<file path="config.mk">
export PLATFORM = ihp-sg13g2
export DESIGN_NAME = dbu_run_ctrl
export DESIGN_NICKNAME = d
export VERILOG_FILES = /design/src/rtl/dbu_pkg.sv /design/src/rtl/sync_edge.sv /design/src/rtl/dbu_run_ctrl.sv
export SDC_FILE = /design/constraint.sdc
export NUM_CORES = 1
export LEC_CHECK = 0
export BUFFER_PORTS_ARGS = -buffer_cell sg13g2_buf_2
export CAP_MARGIN = 20
export CORE_ASPECT_RATIO = 0.9
export CORE_UTILIZATION = 58
export CTS_CLUSTER_DIAMETER = 50
export DETAILED_ROUTE_END_ITERATION = 7
export PLACE_DENSITY = 0.88
export SYNTH_ARGS = -nofsm -noshare
export SYNTH_HDL_FRONTEND = slang
export SYNTH_HIERARCHICAL = 1
export SYNTH_SLANG_ARGS = --single-unit
</file>
<file path="constraint.sdc">
create_clock -name clk -period 4.8 [get_ports clk]
set_clock_uncertainty 0.1 [all_clocks]
set_input_delay 0.96 -clock clk [delete_from_list [all_inputs] [get_ports clk]]
set_output_delay 0.96 -clock clk [all_outputs]
set_load 0.05 [all_outputs]
</file>
<file path="src/rtl/dbu_pkg.sv">
// Shared encodings and default sizes for the debug-unit run/step scheduler.
package dbu_pkg;

  localparam int unsigned DFLT_STEP_LIMIT = 16;
  localparam int unsigned DFLT_CNT_W      = 32;

  localparam logic [1:0] HALT_ENC = 2'd0;
  localparam logic [1:0] RUN_ENC  = 2'd1;
  localparam logic [1:0] STEP_ENC = 2'd2;
  localparam logic [1:0] BRK_ENC  = 2'd3;

  typedef enum logic [1:0] {
    ST_HALT = HALT_ENC,
    ST_RUN  = RUN_ENC,
    ST_STEP = STEP_ENC,
    ST_BRK  = BRK_ENC
  } state_t;

endpackage

</file>
<file path="src/rtl/sync_edge.sv">
// Two-flop synchroniser for a raw board input with a registered rising-edge pulse.
module sync_edge (
  input  logic clk,
  input  logic rst,
  input  logic din,
  output logic level,
  output logic rise
);

  logic meta;
  logic level_d;

  always_ff @(posedge clk or posedge rst) begin
    if (rst) begin
      meta    <= 1'b0;
      level   <= 1'b0;
      level_d <= 1'b0;
      rise    <= 1'b0;
    end else begin
      meta    <= din;
      level   <= meta;
      level_d <= level;
      rise    <= level & ~level_d;
    end
  end

endmodule

</file>
<file path="src/rtl/dbu_run_ctrl.sv">
// Run/step/breakpoint scheduler producing the CPU clock enable, plus display counters.
module dbu_run_ctrl
  import dbu_pkg::*;
#(
  parameter int unsigned STEP_LIMIT = DFLT_STEP_LIMIT,
  parameter int unsigned CNT_W      = DFLT_CNT_W
) (
  input  logic             clk,
  input  logic             rst,
  input  logic             run,
  input  logic             step,
  input  logic             step_mode,
  input  logic             brk_en,
  input  logic [31:0]      brk_pc,
  input  logic [31:0]      pc,
  input  logic             ir_write,
  input  logic             clr_cnt,
  output logic             cpu_ce,
  output logic [1:0]       state,
  output logic             brk_hit,
  output logic             step_err,
  output logic [CNT_W-1:0] cycle_cnt,
  output logic [CNT_W-1:0] instr_cnt
);

  localparam int unsigned SC_W = $clog2(STEP_LIMIT) + 1;

  logic            run_s;
  logic            run_rise_unused;
  logic            step_s;
  logic            step_p;
  logic            match;
  logic            mask;
  logic            first;
  logic            step_inst;
  logic [SC_W-1:0] step_cnt;
  state_t          st;

  sync_edge u_run_sync (
    .clk   (clk),
    .rst   (rst),
    .din   (run),
    .level (run_s),
    .rise  (run_rise_unused)
  );

  sync_edge u_step_sync (
    .clk   (clk),
    .rst   (rst),
    .din   (step),
    .level (step_s),
    .rise  (step_p)
  );

  assign match = brk_en & ir_write & (pc == brk_pc) & ~mask;
  assign state = st;

  // In instruction-step mode the next fetch after the first cycle is held off.
  always_comb begin
    cpu_ce = 1'b0;
    case (st)
      ST_RUN:  cpu_ce = ~match;
      ST_STEP: cpu_ce = ~step_inst | first | ~ir_write;
      default: cpu_ce = 1'b0;
    endcase
  end

  always_ff @(posedge clk or posedge rst) begin
    if (rst) begin
      st        <= ST_HALT;
      brk_hit   <= 1'b0;
      step_err  <= 1'b0;
      mask      <= 1'b0;
      first     <= 1'b0;
      step_inst <= 1'b0;
      step_cnt  <= '0;
      cycle_cnt <= '0;
      instr_cnt <= '0;
    end else begin
      // Executing the trapped fetch re-arms the breakpoint.
      if (cpu_ce & ir_write) mask <= 1'b0;

      if (clr_cnt) begin
        cycle_cnt <= '0;
        instr_cnt <= '0;
      end else begin
        if (cpu_ce)            cycle_cnt <= cycle_cnt + CNT_W'(1);
        if (cpu_ce & ir_write) instr_cnt <= instr_cnt + CNT_W'(1);
      end

      case (st)
        ST_HALT: begin
          if (run_s) begin
            st <= ST_RUN;
          end else if (step_p) begin
            st        <= ST_STEP;
            step_inst <= step_mode;
            first     <= 1'b1;
            step_cnt  <= '0;
            step_err  <= 1'b0;
          end
        end
        ST_RUN: begin
          if (match) begin
            st      <= ST_BRK;
            mask    <= 1'b1;
            brk_hit <= 1'b1;
          end else if (!run_s) begin
            st <= ST_HALT;
          end
        end
        ST_BRK: begin
          if (!run_s) begin
            st      <= ST_HALT;
            brk_hit <= 1'b0;
          end
        end
        ST_STEP: begin
          if (!step_inst) begin
            st    <= ST_HALT;
            first <= 1'b0;
          end else if (cpu_ce) begin
            first    <= 1'b0;
            step_cnt <= step_cnt + SC_W'(1);
            if (step_cnt == SC_W'(STEP_LIMIT - 1)) begin
              st       <= ST_HALT;
              step_err <= 1'b1;
            end
          end else begin
            st <= ST_HALT;
          end
        end
        default: st <= ST_HALT;
      endcase
    end
  end

endmodule

</file>
# [Yosys cells after proc, flatten, opt, wreduce, memory -nomap -nowiden]
# Cells that the tools add are included.
[totals] regBits=82 in_bits=72 output_inout_bits=69 word_cells=92
[classes] n_addsub=3 n_eq_ne=15 muxes=35 n_bitwise=13 n_reduce_logical=11
[op_table] operator="$mux 32" n=4
[op_table] operator="$add 32x1->32 const B" n=2
[op_table] operator="$eq 32x32->1" n=1
[op_table] operator="$mux 5" n=4
[op_table] operator="$mux 1" n=14
[op_table] operator="$mux 2" n=7
[op_table] operator="$ne 2x2->1 const B" n=6
[op_table] operator="$pmux 5 s2" n=1
[op_table] operator="$pmux 1 s2" n=4
[op_table] operator="$pmux 2 s4" n=1
[op_table] operator="$reduce_bool 2->1" n=4
[op_table] operator="$not 1->1" n=6
[op_table] operator="$reduce_and 3->1" n=2
[op_table] operator="$reduce_and 6->1" n=1
[op_table] operator="$add 5x1->5 const B" n=1
[op_table] operator="$and 1x1->1" n=5
[op_table] operator="$eq 5x4->1 const B" n=1
[op_table] operator="$reduce_and 5->1" n=1
[op_table] operator="$eq 2x2->1 const B" n=2
[op_table] operator="$ne 4x4->1 const B" n=1
[op_table] operator="$reduce_and 4->1" n=1
[op_table] operator="$ne 3x1->1 const B" n=1
[op_table] operator="$ne 3x3->1 const B" n=1
[op_table] operator="$eq 2x1->1 const B" n=1
[op_table] operator="4 further kinds" n=5

# [Logic depth before layout (Yosys ltp)]
# Gate-level depths: netlist of the first run.
[depth] depth_word=9 ltp_mapped=11 ltp_nobuf=8

# [Modules after synthesis]
# Netlist of the first run, hierarchy kept.
[modules_own_cells] mod="dbu_run_ctrl" instances=1 cells_per_inst=499 area_each_um2=8023.2 seq_area_each_um2=3723.1
[modules_own_cells] mod="sync_edge" instances=2 cells_per_inst=6 area_each_um2=214.1 seq_area_each_um2=196.0

# [Worst setup path before layout of the first run]
# OpenSTA, ideal clock, no wires.
[synth_timing] path_type="input-to-output" from="input port pc[27]" to="output port cpu_ce" arrival_ps=1992 required_time_ps=3740 slack_ps=1748 path_stages=8 path_buffers=2 path_cell_list="xor2_1 nor4_1 nand4_1 nor4_1 buf_2 buf_2 or2_1 inv_1"
[synth_via] elab_chain_len=5
[synth_lines] item="from (decl)" line="dbu_run_ctrl.sv:15" source="input logic [31:0] pc,"
[synth_lines] item="$eq 32x32->1" line="dbu_run_ctrl.sv:55" source="assign match = brk_en & ir_write & (pc == brk_pc) & ~mask;"
[synth_lines] item="$and 1x1->1 (2 in a row)" line="dbu_run_ctrl.sv:55"
[synth_lines] item="$not 1->1" line="dbu_run_ctrl.sv:62" source="ST_RUN: cpu_ce = ~match;"
[synth_lines] item="$pmux 1 s2" line="dbu_run_ctrl.sv:61" source="case (st)"
[synth_lines] item="to (decl)" line="dbu_run_ctrl.sv:18" source="output logic cpu_ce,"
# Every way passes these cells.

# [Worst setup path in the final report of the first run]
[layout_timing] from="input port pc[13]" to="output port cpu_ce"
# The elaborated chain is that of the path after synthesis.

==> results of run 1 <==
-- where the power goes --
| group | internal, W | switching [W] |
|---|---|---|
| clock | 0.000260 | 0.000189 |
| sequential | 0.000973 | 0.0000272 |
| combinational | 0.0000742 | 0.000144 |
| total | 0.00131 | 0.000360 |
-- sequential cells by signal (all words and copies together), names as in the netlist, 2 cells and up --
signal / cells
cycle_cnt: 32
instr_cnt: 32
step_cnt: 5
state: 2
-- critical path, cell delays in order --
cell     delay [ns]
buf_2          0.06
xor2_1         0.12
nor4_1         0.21
nand4_1        0.15
nor4_1         0.13
buf_1          0.20
or2_1          0.14
inv_1          0.05
buf_2          0.14
-- final cells by class --
| class | count | area share [%] |
|---|---|---|
| Inverter | 31 | 1.66 |
| Multi-Input combinational cell | 372 | 39.1 |
| Clock buffer | 17 | 3.87 |
| Sequential cell | 82 | 39.6 |
| Timing Repair Buffer | 175 | 15.0 |
| Clock inverter | 14 | 0.752 |
-- how the worst max path moves through the flow --
stage | depth (start not counted) | start | end
after floorplan | 8 | pc[27] | cpu_ce
after global placement | 9 | pc[16] | cpu_ce
after detailed placement | 9 | pc[13] | cpu_ce
after CTS | 9 | pc[13] | cpu_ce
after global routing | 9 | pc[31] | cpu_ce
final | 9 | pc[13] | cpu_ce
-- per-layer routing --
layer | GRT usage [%] | routed length (µm) | vias up
Metal3 | 13.8 | 7020 | 125
Metal1 | - | - | 2121
Metal4 | 0.0767 | 559 | 0
Metal5 | 0 | 0 | -
Metal2 | 28.1 | 10100 | 1872
-- through the flow --
step	worst slack, ns	area [µm²]	cells	utilization [%]
6_report	1.56	10100	691	73.5
3_3_place_gp	1.65	9670	660	70.1
4_1_cts	1.56	10100	691	73.5
2_1_floorplan	1.75	8340	508	-
5_1_grt	1.37	10100	691	73.5
3_5_place_dp	1.56	9670	660	70.1
==> flow_summary_export.csv, run 1 <==
group,metric,value,unit
power_and_ir_drop,p_per_area,164,mW/mm²
cts,ctsHoldBuffers,0,
worst_setup_path,path_max_fanout,8,
floorplanning,die_w,161,µm
detailed_routing,post_drt_wl_per_cell,25.6,µm
floorplanning,ios,141,
global_routing,grt_pass1_wl,27700,µm
power_and_ir_drop,power,0.00167,W
timing,drv_fanout,1,
floorplanning,nWellTaps,0,
min_path,min_path_type,"flop to flop",
power_and_ir_drop,ir_drop,1.96,mV
placement,io_buffer_count,140,
detailed_routing,drtPass1Iterations,4,
floorplanning,start_util,60.5,%
detailed_routing,vias,4118,
finish,drive_above_1_share,23.4,%
detailed_routing,remaining_drc_errors,0,
yosys,synthCells,508,
timing,rsz0062_at_grt,"false",
cts,numClockSinks,82,
timing,fin_crit,3.24,ns
flow_run,cap_violations,0,
worst_setup_path,crit_type,"primary input to output pin",
yosys,synth_nets,580,
cts,cts_setup_buffers,0,
yosys,synth_area,0.00834,mm²
timing,fmax,308,MHz
detailed_routing,drt_iter0_drc,371,
timing,setup_viol,0,
finish,mostFrequentLayoutCells,"buf_2 (140), dfrbpq_1 (82), nor2_1 (78)",
timing,post-route-period-util,67.6,%
cts,tritoncts,"built",
cts,clock_latency,0.34,ns
timing,max_slew.worst_pin.slew,0.478,ns
worst_setup_path,worstPathArrival,2.18,ns
worst_setup_path,end_kind,"output pin",
cts,path_clk_slew,0.04,ns
min_path,hold_end,"u_run_sync/level",
finish,fill_cells,645,
detailed_routing,antenna_left,0,
finish,nets,751,
finish,area_growth,21.5,%
cts,cts_root_buffer,"buf_4",
detailed_routing,wl,17700,µm
yosys,postSynthAreaPerCell,16.4,µm²
floorplanning,die_h,149,µm
global_routing,first_global_vias,4103,
placement,hpwl,14200,µm
timing,hold_viol_final,0,
finish,regArea,0.00402,mm²
worst_setup_path,reg2regPathDepth,8,
yosys,yosys_warnings,5,
global_routing,antenna_found_initial,0,
power_and_ir_drop,cellLeakagePower,282,nW
cts,cts_buffers,17,
finish,multiInputGateArea,0.00396,mm²
timing,fin_tns_setup,0,ns
min_path,hold_depth,0,
finish,final_common_cell,"buf_2",
worst_setup_path,reg2reg_setup_slack,2.73,ns
worst_setup_path,reg2reg_to,"instr_cnt[12]",
worst_setup_path,r2r_start,"state[1]",
finish,antenna_cells,0,
cts,cts-htree-levels,4,
outcome,violations,"fanout limit",
global_routing,grt_overflow_total,0,
floorplanning,core_area,0.0138,mm²
timing,holdWs,0.0945,ns
detailed_routing,vias_per_cell,5.96,
cts,ctsResizeCount,0,
floorplanning,rows,29,
floorplanning,die-area,0.0240,mm²
worst_setup_path,worstPathRequired,3.74,ns
global_routing,grt_usage,10.0,%
timing,drv_slew,0,
placement,gp_congestion,0.617,
outcome,outcome,"finished with violations",
cts,ctsLongestPathBuffers,2,
global_routing,grt_max_degree,17,
min_path,worstHoldStart,"u_run_sync/meta",
worst_setup_path,startpoint_type,"primary input",
timing,slew_headroom,81.0,%
Note: power is estimated with default switching activity, not from simulation.
==> run 2: changes to the inputs <==
CORE_UTILIZATION = 54   (was 58)
PLACE_DENSITY = 0.82   (was 0.88)
clock period = 3.2 ns   (was 4.8 ns; I/O delays follow)
==> run 2 against run 1 <==
  * Highest routed layer unchanged
  * Global-route usage decreased by 0.79 points
  * Die area rose by 5.7%
  * Non-clock buffer count is 2 higher
  * Largest cell class unchanged
  * The run still ends with fanout limit unresolved
  * Via count down 2.7%
==> flow_summary_export.csv, run 2 (synthesis results as in run 1) <==
group,metric,value,unit
power_and_ir_drop,combPwrFrac,13.2,%
cts,numClockSinks,82,
worst_setup_path,worstPathRequired,2.46,ns
worst_setup_path,path_max_fanout,8,
cts,clock_latency,0.33,ns
floorplanning,rows,30,
worst_setup_path,cp_slowest_cell,"nor4_1",
worst_setup_path,startpoint_type,"primary input",
floorplanning,die-area,0.0254,mm²
timing,slew_headroom,84.0,%
detailed_routing,remaining_drc_errors,0,
outcome,violations,"fanout limit",
flow_run,cap_violations,0,
worst_setup_path,r2r_start,"state[1]",
global_routing,grt_use_metal4,0.198,%
detailed_routing,drtPass1Iterations,4,
global_routing,use_metal2,25.1,%
cts,cts_buffers,17,
worst_setup_path,startpoint,"pc[11]",
global_routing,first_global_vias,4109,
floorplanning,start_util,56.3,%
cts,tritoncts,"built",
placement,io_buffer_count,140,
timing,max_slew.worst_pin.slew,0.401,ns
finish,mostFrequentLayoutCells,"buf_2 (140), dfrbpq_1 (82), nor2_1 (78)",
detailed_routing,drt_iter0_drc,279,
finish,final_common_cell,"buf_2",
placement,gp_congestion,0.598,
power_and_ir_drop,switching_share,21.3,%
finish,area_growth,21.7,%
worst_setup_path,worstPathArrival,1.83,ns
timing,hold_viol_final,0,
timing,setup_slack,0.626,ns
floorplanning,die_w,166,µm
timing,drv_slew,0,
timing,fmax,388,MHz
min_path,min_path_type,"flop to flop",
timing,fin_crit,2.57,ns
placement,dp_slack,0.629,ns
outcome,outcome,"finished with violations",
timing,post-route-period-util,80.5,%
global_routing,grt_usage,9.25,%
cts,path_clk_slew,0.03,ns
finish,antenna_cells,0,
floorplanning,die_h,153,µm
floorplanning,nWellTaps,0,
cts,ctsHoldBuffers,0,
power_and_ir_drop,cellLeakagePower,352,nW
power_and_ir_drop,pwr-share-clk,26.7,%
worst_setup_path,reg2regPathDepth,9,
power_and_ir_drop,p_seq_share,60.1,%
power_and_ir_drop,p_per_area,246,mW/mm²
power_and_ir_drop,intPower,0.00196,W
finish,drive_above_1_share,23.4,%
worst_setup_path,reg2reg_to,"instr_cnt[31]",
detailed_routing,post_drt_wl_per_cell,24.6,µm
finish,top_regs,"cycle_cnt x32, instr_cnt x32, step_cnt x5",
worst_setup_path,end_kind,"output pin",
floorplanning,core_area,0.0148,mm²
worst_setup_path,crit_type,"primary input to output pin",
timing,fin_tns_setup,0,ns
min_path,worstHoldStart,"u_step_sync/meta",
placement,hpwl,13800,µm
worst_setup_path,max_stage_delay,0.19,ns
global_routing,busiest_layer,"Metal2",
worst_setup_path,cp_cell_sequence,"buf_2, xor2_1, nor4_1, nand3_1, nor4_1, buf_1, or2_1, inv_1, buf_2",
worst_setup_path,reg2reg_setup_slack,1.09,ns
global_routing,grt_overflow_total,0,
cts,ctsResizeCount,0,
detailed_routing,wl,17000,µm
global_routing,use_metal3,13.2,%
worst_setup_path,endpoint,"cpu_ce",
power_and_ir_drop,ir_drop,2.69,mV
detailed_routing,antenna_left,0,
detailed_routing,vias,4007,
cts,cts_root_buffer,"buf_4",
floorplanning,ios,141,
cts,ctsLongestPathBuffers,2,
global_routing,grt_pass1_wl,27400,µm
cts,cts_setup_buffers,0,
cts,cts-htree-levels,4,
detailed_routing,vias_per_cell,5.78,
power_and_ir_drop,p_switching,0.000531,W
timing,drv_fanout,1,
timing,setup_viol,0,
timing,rsz0062_at_grt,"false",
finish,fill_cells,703,
global_routing,grt_max_degree,17,
global_routing,antenna_found_initial,0,
finish,nets,753,
power_and_ir_drop,power,0.00249,W
-- run 2: changes by cell type in the layout (fill, tap and decap cells not counted), sizes merged --
cell,before,now
buf,192,194
-- run 2: layout make-up --
type,count,area [µm²],share of cell area (%)
clock buffer,17,392,3.86
clock inverter,14,76.2,0.751
inverter,31,169,1.66
multi-input combinational,372,3960,39.0
sequential,82,4020,39.6
timing repair buffer,177,1540,15.2
-- run 2: metrics by stage --
step	util (%)	cells	hold slack (ns)	area, µm²
final	68.6	693	0.0982	10200
after global routing	68.6	693	0.107	10200
after CTS	68.6	693	0.0976	10200
after detailed placement	65.4	662	0.0877	9680
after global placement	65.4	662	0.0845	9680
after floorplan	-	508	0.0836	8340
-- run 2: how the worst min path moves through the flow --
stage | end | slack, ns | cells past startpoint
2_1_floorplan | u_run_sync/level | 0.08 | 0
3_3_place_gp | u_step_sync/level | 0.08 | 0
3_5_place_dp | u_step_sync/level | 0.09 | 0
4_1_cts | u_step_sync/level | 0.1 | 0
5_1_grt | u_step_sync/level | 0.11 | 0
6_report | u_step_sync/level | 0.1 | 0
-- run 2: critical path, delay by kind of cell --
family	cells	cell delay, ns
buf+inv	4	0.44
simple gates	4	0.65
xor+xnor	1	0.10
-- run 2: routing by layer --
layer	wire, µm	vias to the layer above
Metal5	0	-
Metal4	438	0
Metal3	6770	83
Metal2	9810	1806
Metal1	-	2118
-- run 2: power groups by stage --
stage / sequential, W / combinational [W] / clock, W
after floorplan: 0.00155 / 0.000175 / 0
after global placement: 0.00151 / 0.000317 / 0
after detailed placement: 0.00151 / 0.000329 / 0
after CTS: 0.00150 / 0.000330 / 0.000681
after global routing: 0.00151 / 0.000362 / 0.000722
final: 0.00150 / 0.000330 / 0.000665
==> run 3: changes to the inputs <==
ABC_AREA = 1   (was unset)
CORE_UTILIZATION = 53   (was 54)
clock period = 2.7 ns   (was 3.2 ns; I/O delays follow)
==> run 3 against run 2 <==
  * Count of clock-buffer cells in the layout unchanged
  * The run still ends with fanout limit unresolved
  * Via count down 1.0%
  * Critical path type unchanged
  * Final area down 5.6%
  * Global-route usage up 0.20 points
  * Largest power group unchanged
==> flow_summary_export.csv, run 3 <==
group,metric,value,unit
finish,area_growth,24.0,%
cts,numClockSinks,82,
floorplanning,rows,29,
finish,final_common_cell,"buf_2",
worst_setup_path,reg2regPathDepth,13,
min_path,min_path_type,"flop to flop",
cts,ctsHoldBuffers,0,
yosys,synth_area,0.00773,mm²
floorplanning,die_w,162,µm
flow_run,cap_violations,0,
power_and_ir_drop,p_per_area,296,mW/mm²
placement,hpwl,13800,µm
power_and_ir_drop,ir_drop,6.17,mV
global_routing,grt_overflow_total,0,
finish,nets,766,
cts,ctsLongestPathBuffers,2,
worst_setup_path,worstPathRequired,2.06,ns
min_path,hold_depth,0,
yosys,postSynthAreaPerCell,14.9,µm²
finish,multiInputGateArea,0.00318,mm²
timing,slew_headroom,88.9,%
worst_setup_path,path_max_fanout,5,
power_and_ir_drop,cellLeakagePower,321,nW
floorplanning,die-area,0.0243,mm²
timing,max_slew.worst_pin.slew,0.278,ns
finish,drive_above_1_share,25.2,%
timing,fin_tns_setup,0,ns
detailed_routing,wl,16700,µm
timing,rsz0062_at_grt,"false",
cts,cts_setup_buffers,0,
detailed_routing,vias_per_cell,5.62,
timing,drv_fanout,1,
worst_setup_path,cpMostUsedCell,"nand2_1",
worst_setup_path,cp_slowest_cell,"buf_2",
detailed_routing,drt_iter0_drc,232,
worst_setup_path,worstPathArrival,1.44,ns
finish,top_regs,"cycle_cnt x32, instr_cnt x32, step_cnt x5",
timing,fmax,480,MHz
outcome,outcome,"finished with violations",
global_routing,antenna_found_initial,0,
detailed_routing,post_drt_wl_per_cell,23.7,µm
timing,hold_viol_final,0,
cts,cts-htree-levels,4,
cts,cts_root_buffer,"buf_4",
cts,cts_buffers,17,
timing,drv_slew,0,
floorplanning,die_h,150,µm
finish,mostFrequentLayoutCells,"buf_2 (140), inv_1 (89), dfrbpq_1 (82)",
finish,regArea,0.00402,mm²
timing,setup_viol,0,
floorplanning,ios,141,
floorplanning,core_area,0.0139,mm²
cts,path_clk_slew,0.03,ns
detailed_routing,drtPass1Iterations,4,
detailed_routing,dr_wl_metal3,6280,µm
detailed_routing,antenna_left,0,
floorplanning,start_util,55.6,%
cts,tritoncts,"built",
worst_setup_path,max_stage_delay,0.18,ns
finish,post-route-util,69.0,%
worst_setup_path,startpoint_type,"primary input",
timing,post-route-period-util,77.1,%
floorplanning,nWellTaps,0,
yosys,yosys_warnings,5,
placement,io_buffer_count,140,
detailed_routing,remaining_drc_errors,0,
global_routing,grt_max_degree,17,
cts,ctsResizeCount,0,
worst_setup_path,end_kind,"output pin",
timing,fin_crit,2.08,ns
finish,antenna_cells,0,
placement,gp_congestion,0.510,
worst_setup_path,cp_cell_sequence,"buf_2, inv_1, nor3_1, nand3_1, nor2b_1, nand2_1, nor2_1, nand2_1, nand2_1, nand2_2, buf_2",
yosys,synthCells,518,
finish,fill_cells,694,
global_routing,grt_usage,9.44,%
detailed_routing,wl_metal2,9790,µm
cts,clock_latency,0.33,ns
global_routing,grt_pass1_wl,26100,µm
detailed_routing,wl_metal4,661,µm
outcome,violations,"fanout limit",
global_routing,first_global_vias,3975,
worst_setup_path,crit_type,"primary input to output pin",
yosys,synth_nets,590,
detailed_routing,vias,3967,
-- run 3: where the power goes --
part           internal [W]  switching (W)  total (W)
logic              0.000108       0.000191   0.000300
registers           0.00172      0.0000273    0.00175
clock network      0.000462       0.000322   0.000784
-- run 3: worst max-delay path: cells and delay by family --
family	cells	cell delay, ns
and+or+nand+nor	8	0.61
buffers and inverters	3	0.29
-- run 3: area by class of cell --
type / instances / share of cell area, %
sequential: 82 / 41.9
multi-input combinational: 347 / 33.2
timing repair buffer: 166 / 15.2
inverter: 80 / 4.75
clock buffer: 17 / 4.09
clock inverter: 14 / 0.795
-- run 3: path summary, 6_finish.rpt --
| path | from | end | slack (ns) |
|---|---|---|---|
| max | ir_write | cpu_ce | 0.62 |
| min | u_run_sync/meta | u_run_sync/level | 0.1 |
| max reg2reg | state[1] | cycle_cnt[21] | 0.72 |
| min reg2reg | u_run_sync/meta | u_run_sync/level | 0.1 |
| max in group asynchronous | rst | instr_cnt[21] | 1.36 |
| min in group asynchronous | rst | u_run_sync/level | 0.35 |
-- run 3: per-stage QoR --
step	power (W)	hold WS, ns	cells	cell area, µm²	setup slack [ns]
detailed placement	0.00207	0.0883	675	9110	0.520
CTS	0.00286	0.101	706	9580	0.605
global route	0.00294	0.120	706	9580	0.498
global placement	0.00205	0.0860	675	9110	0.597
floorplan	0.00195	0.0836	518	7730	0.531
finish	0.00283	0.0975	706	9580	0.619
-- run 3: layer usage --
| layer | GRT usage [%] | part of all wire, % |
|---|---|---|
| Metal2 | 26.5 | 59 |
| Metal3 | 12.8 | 38 |
| Metal4 | 0.209 | 4.0 |
| Metal5 | 0 | 0 |
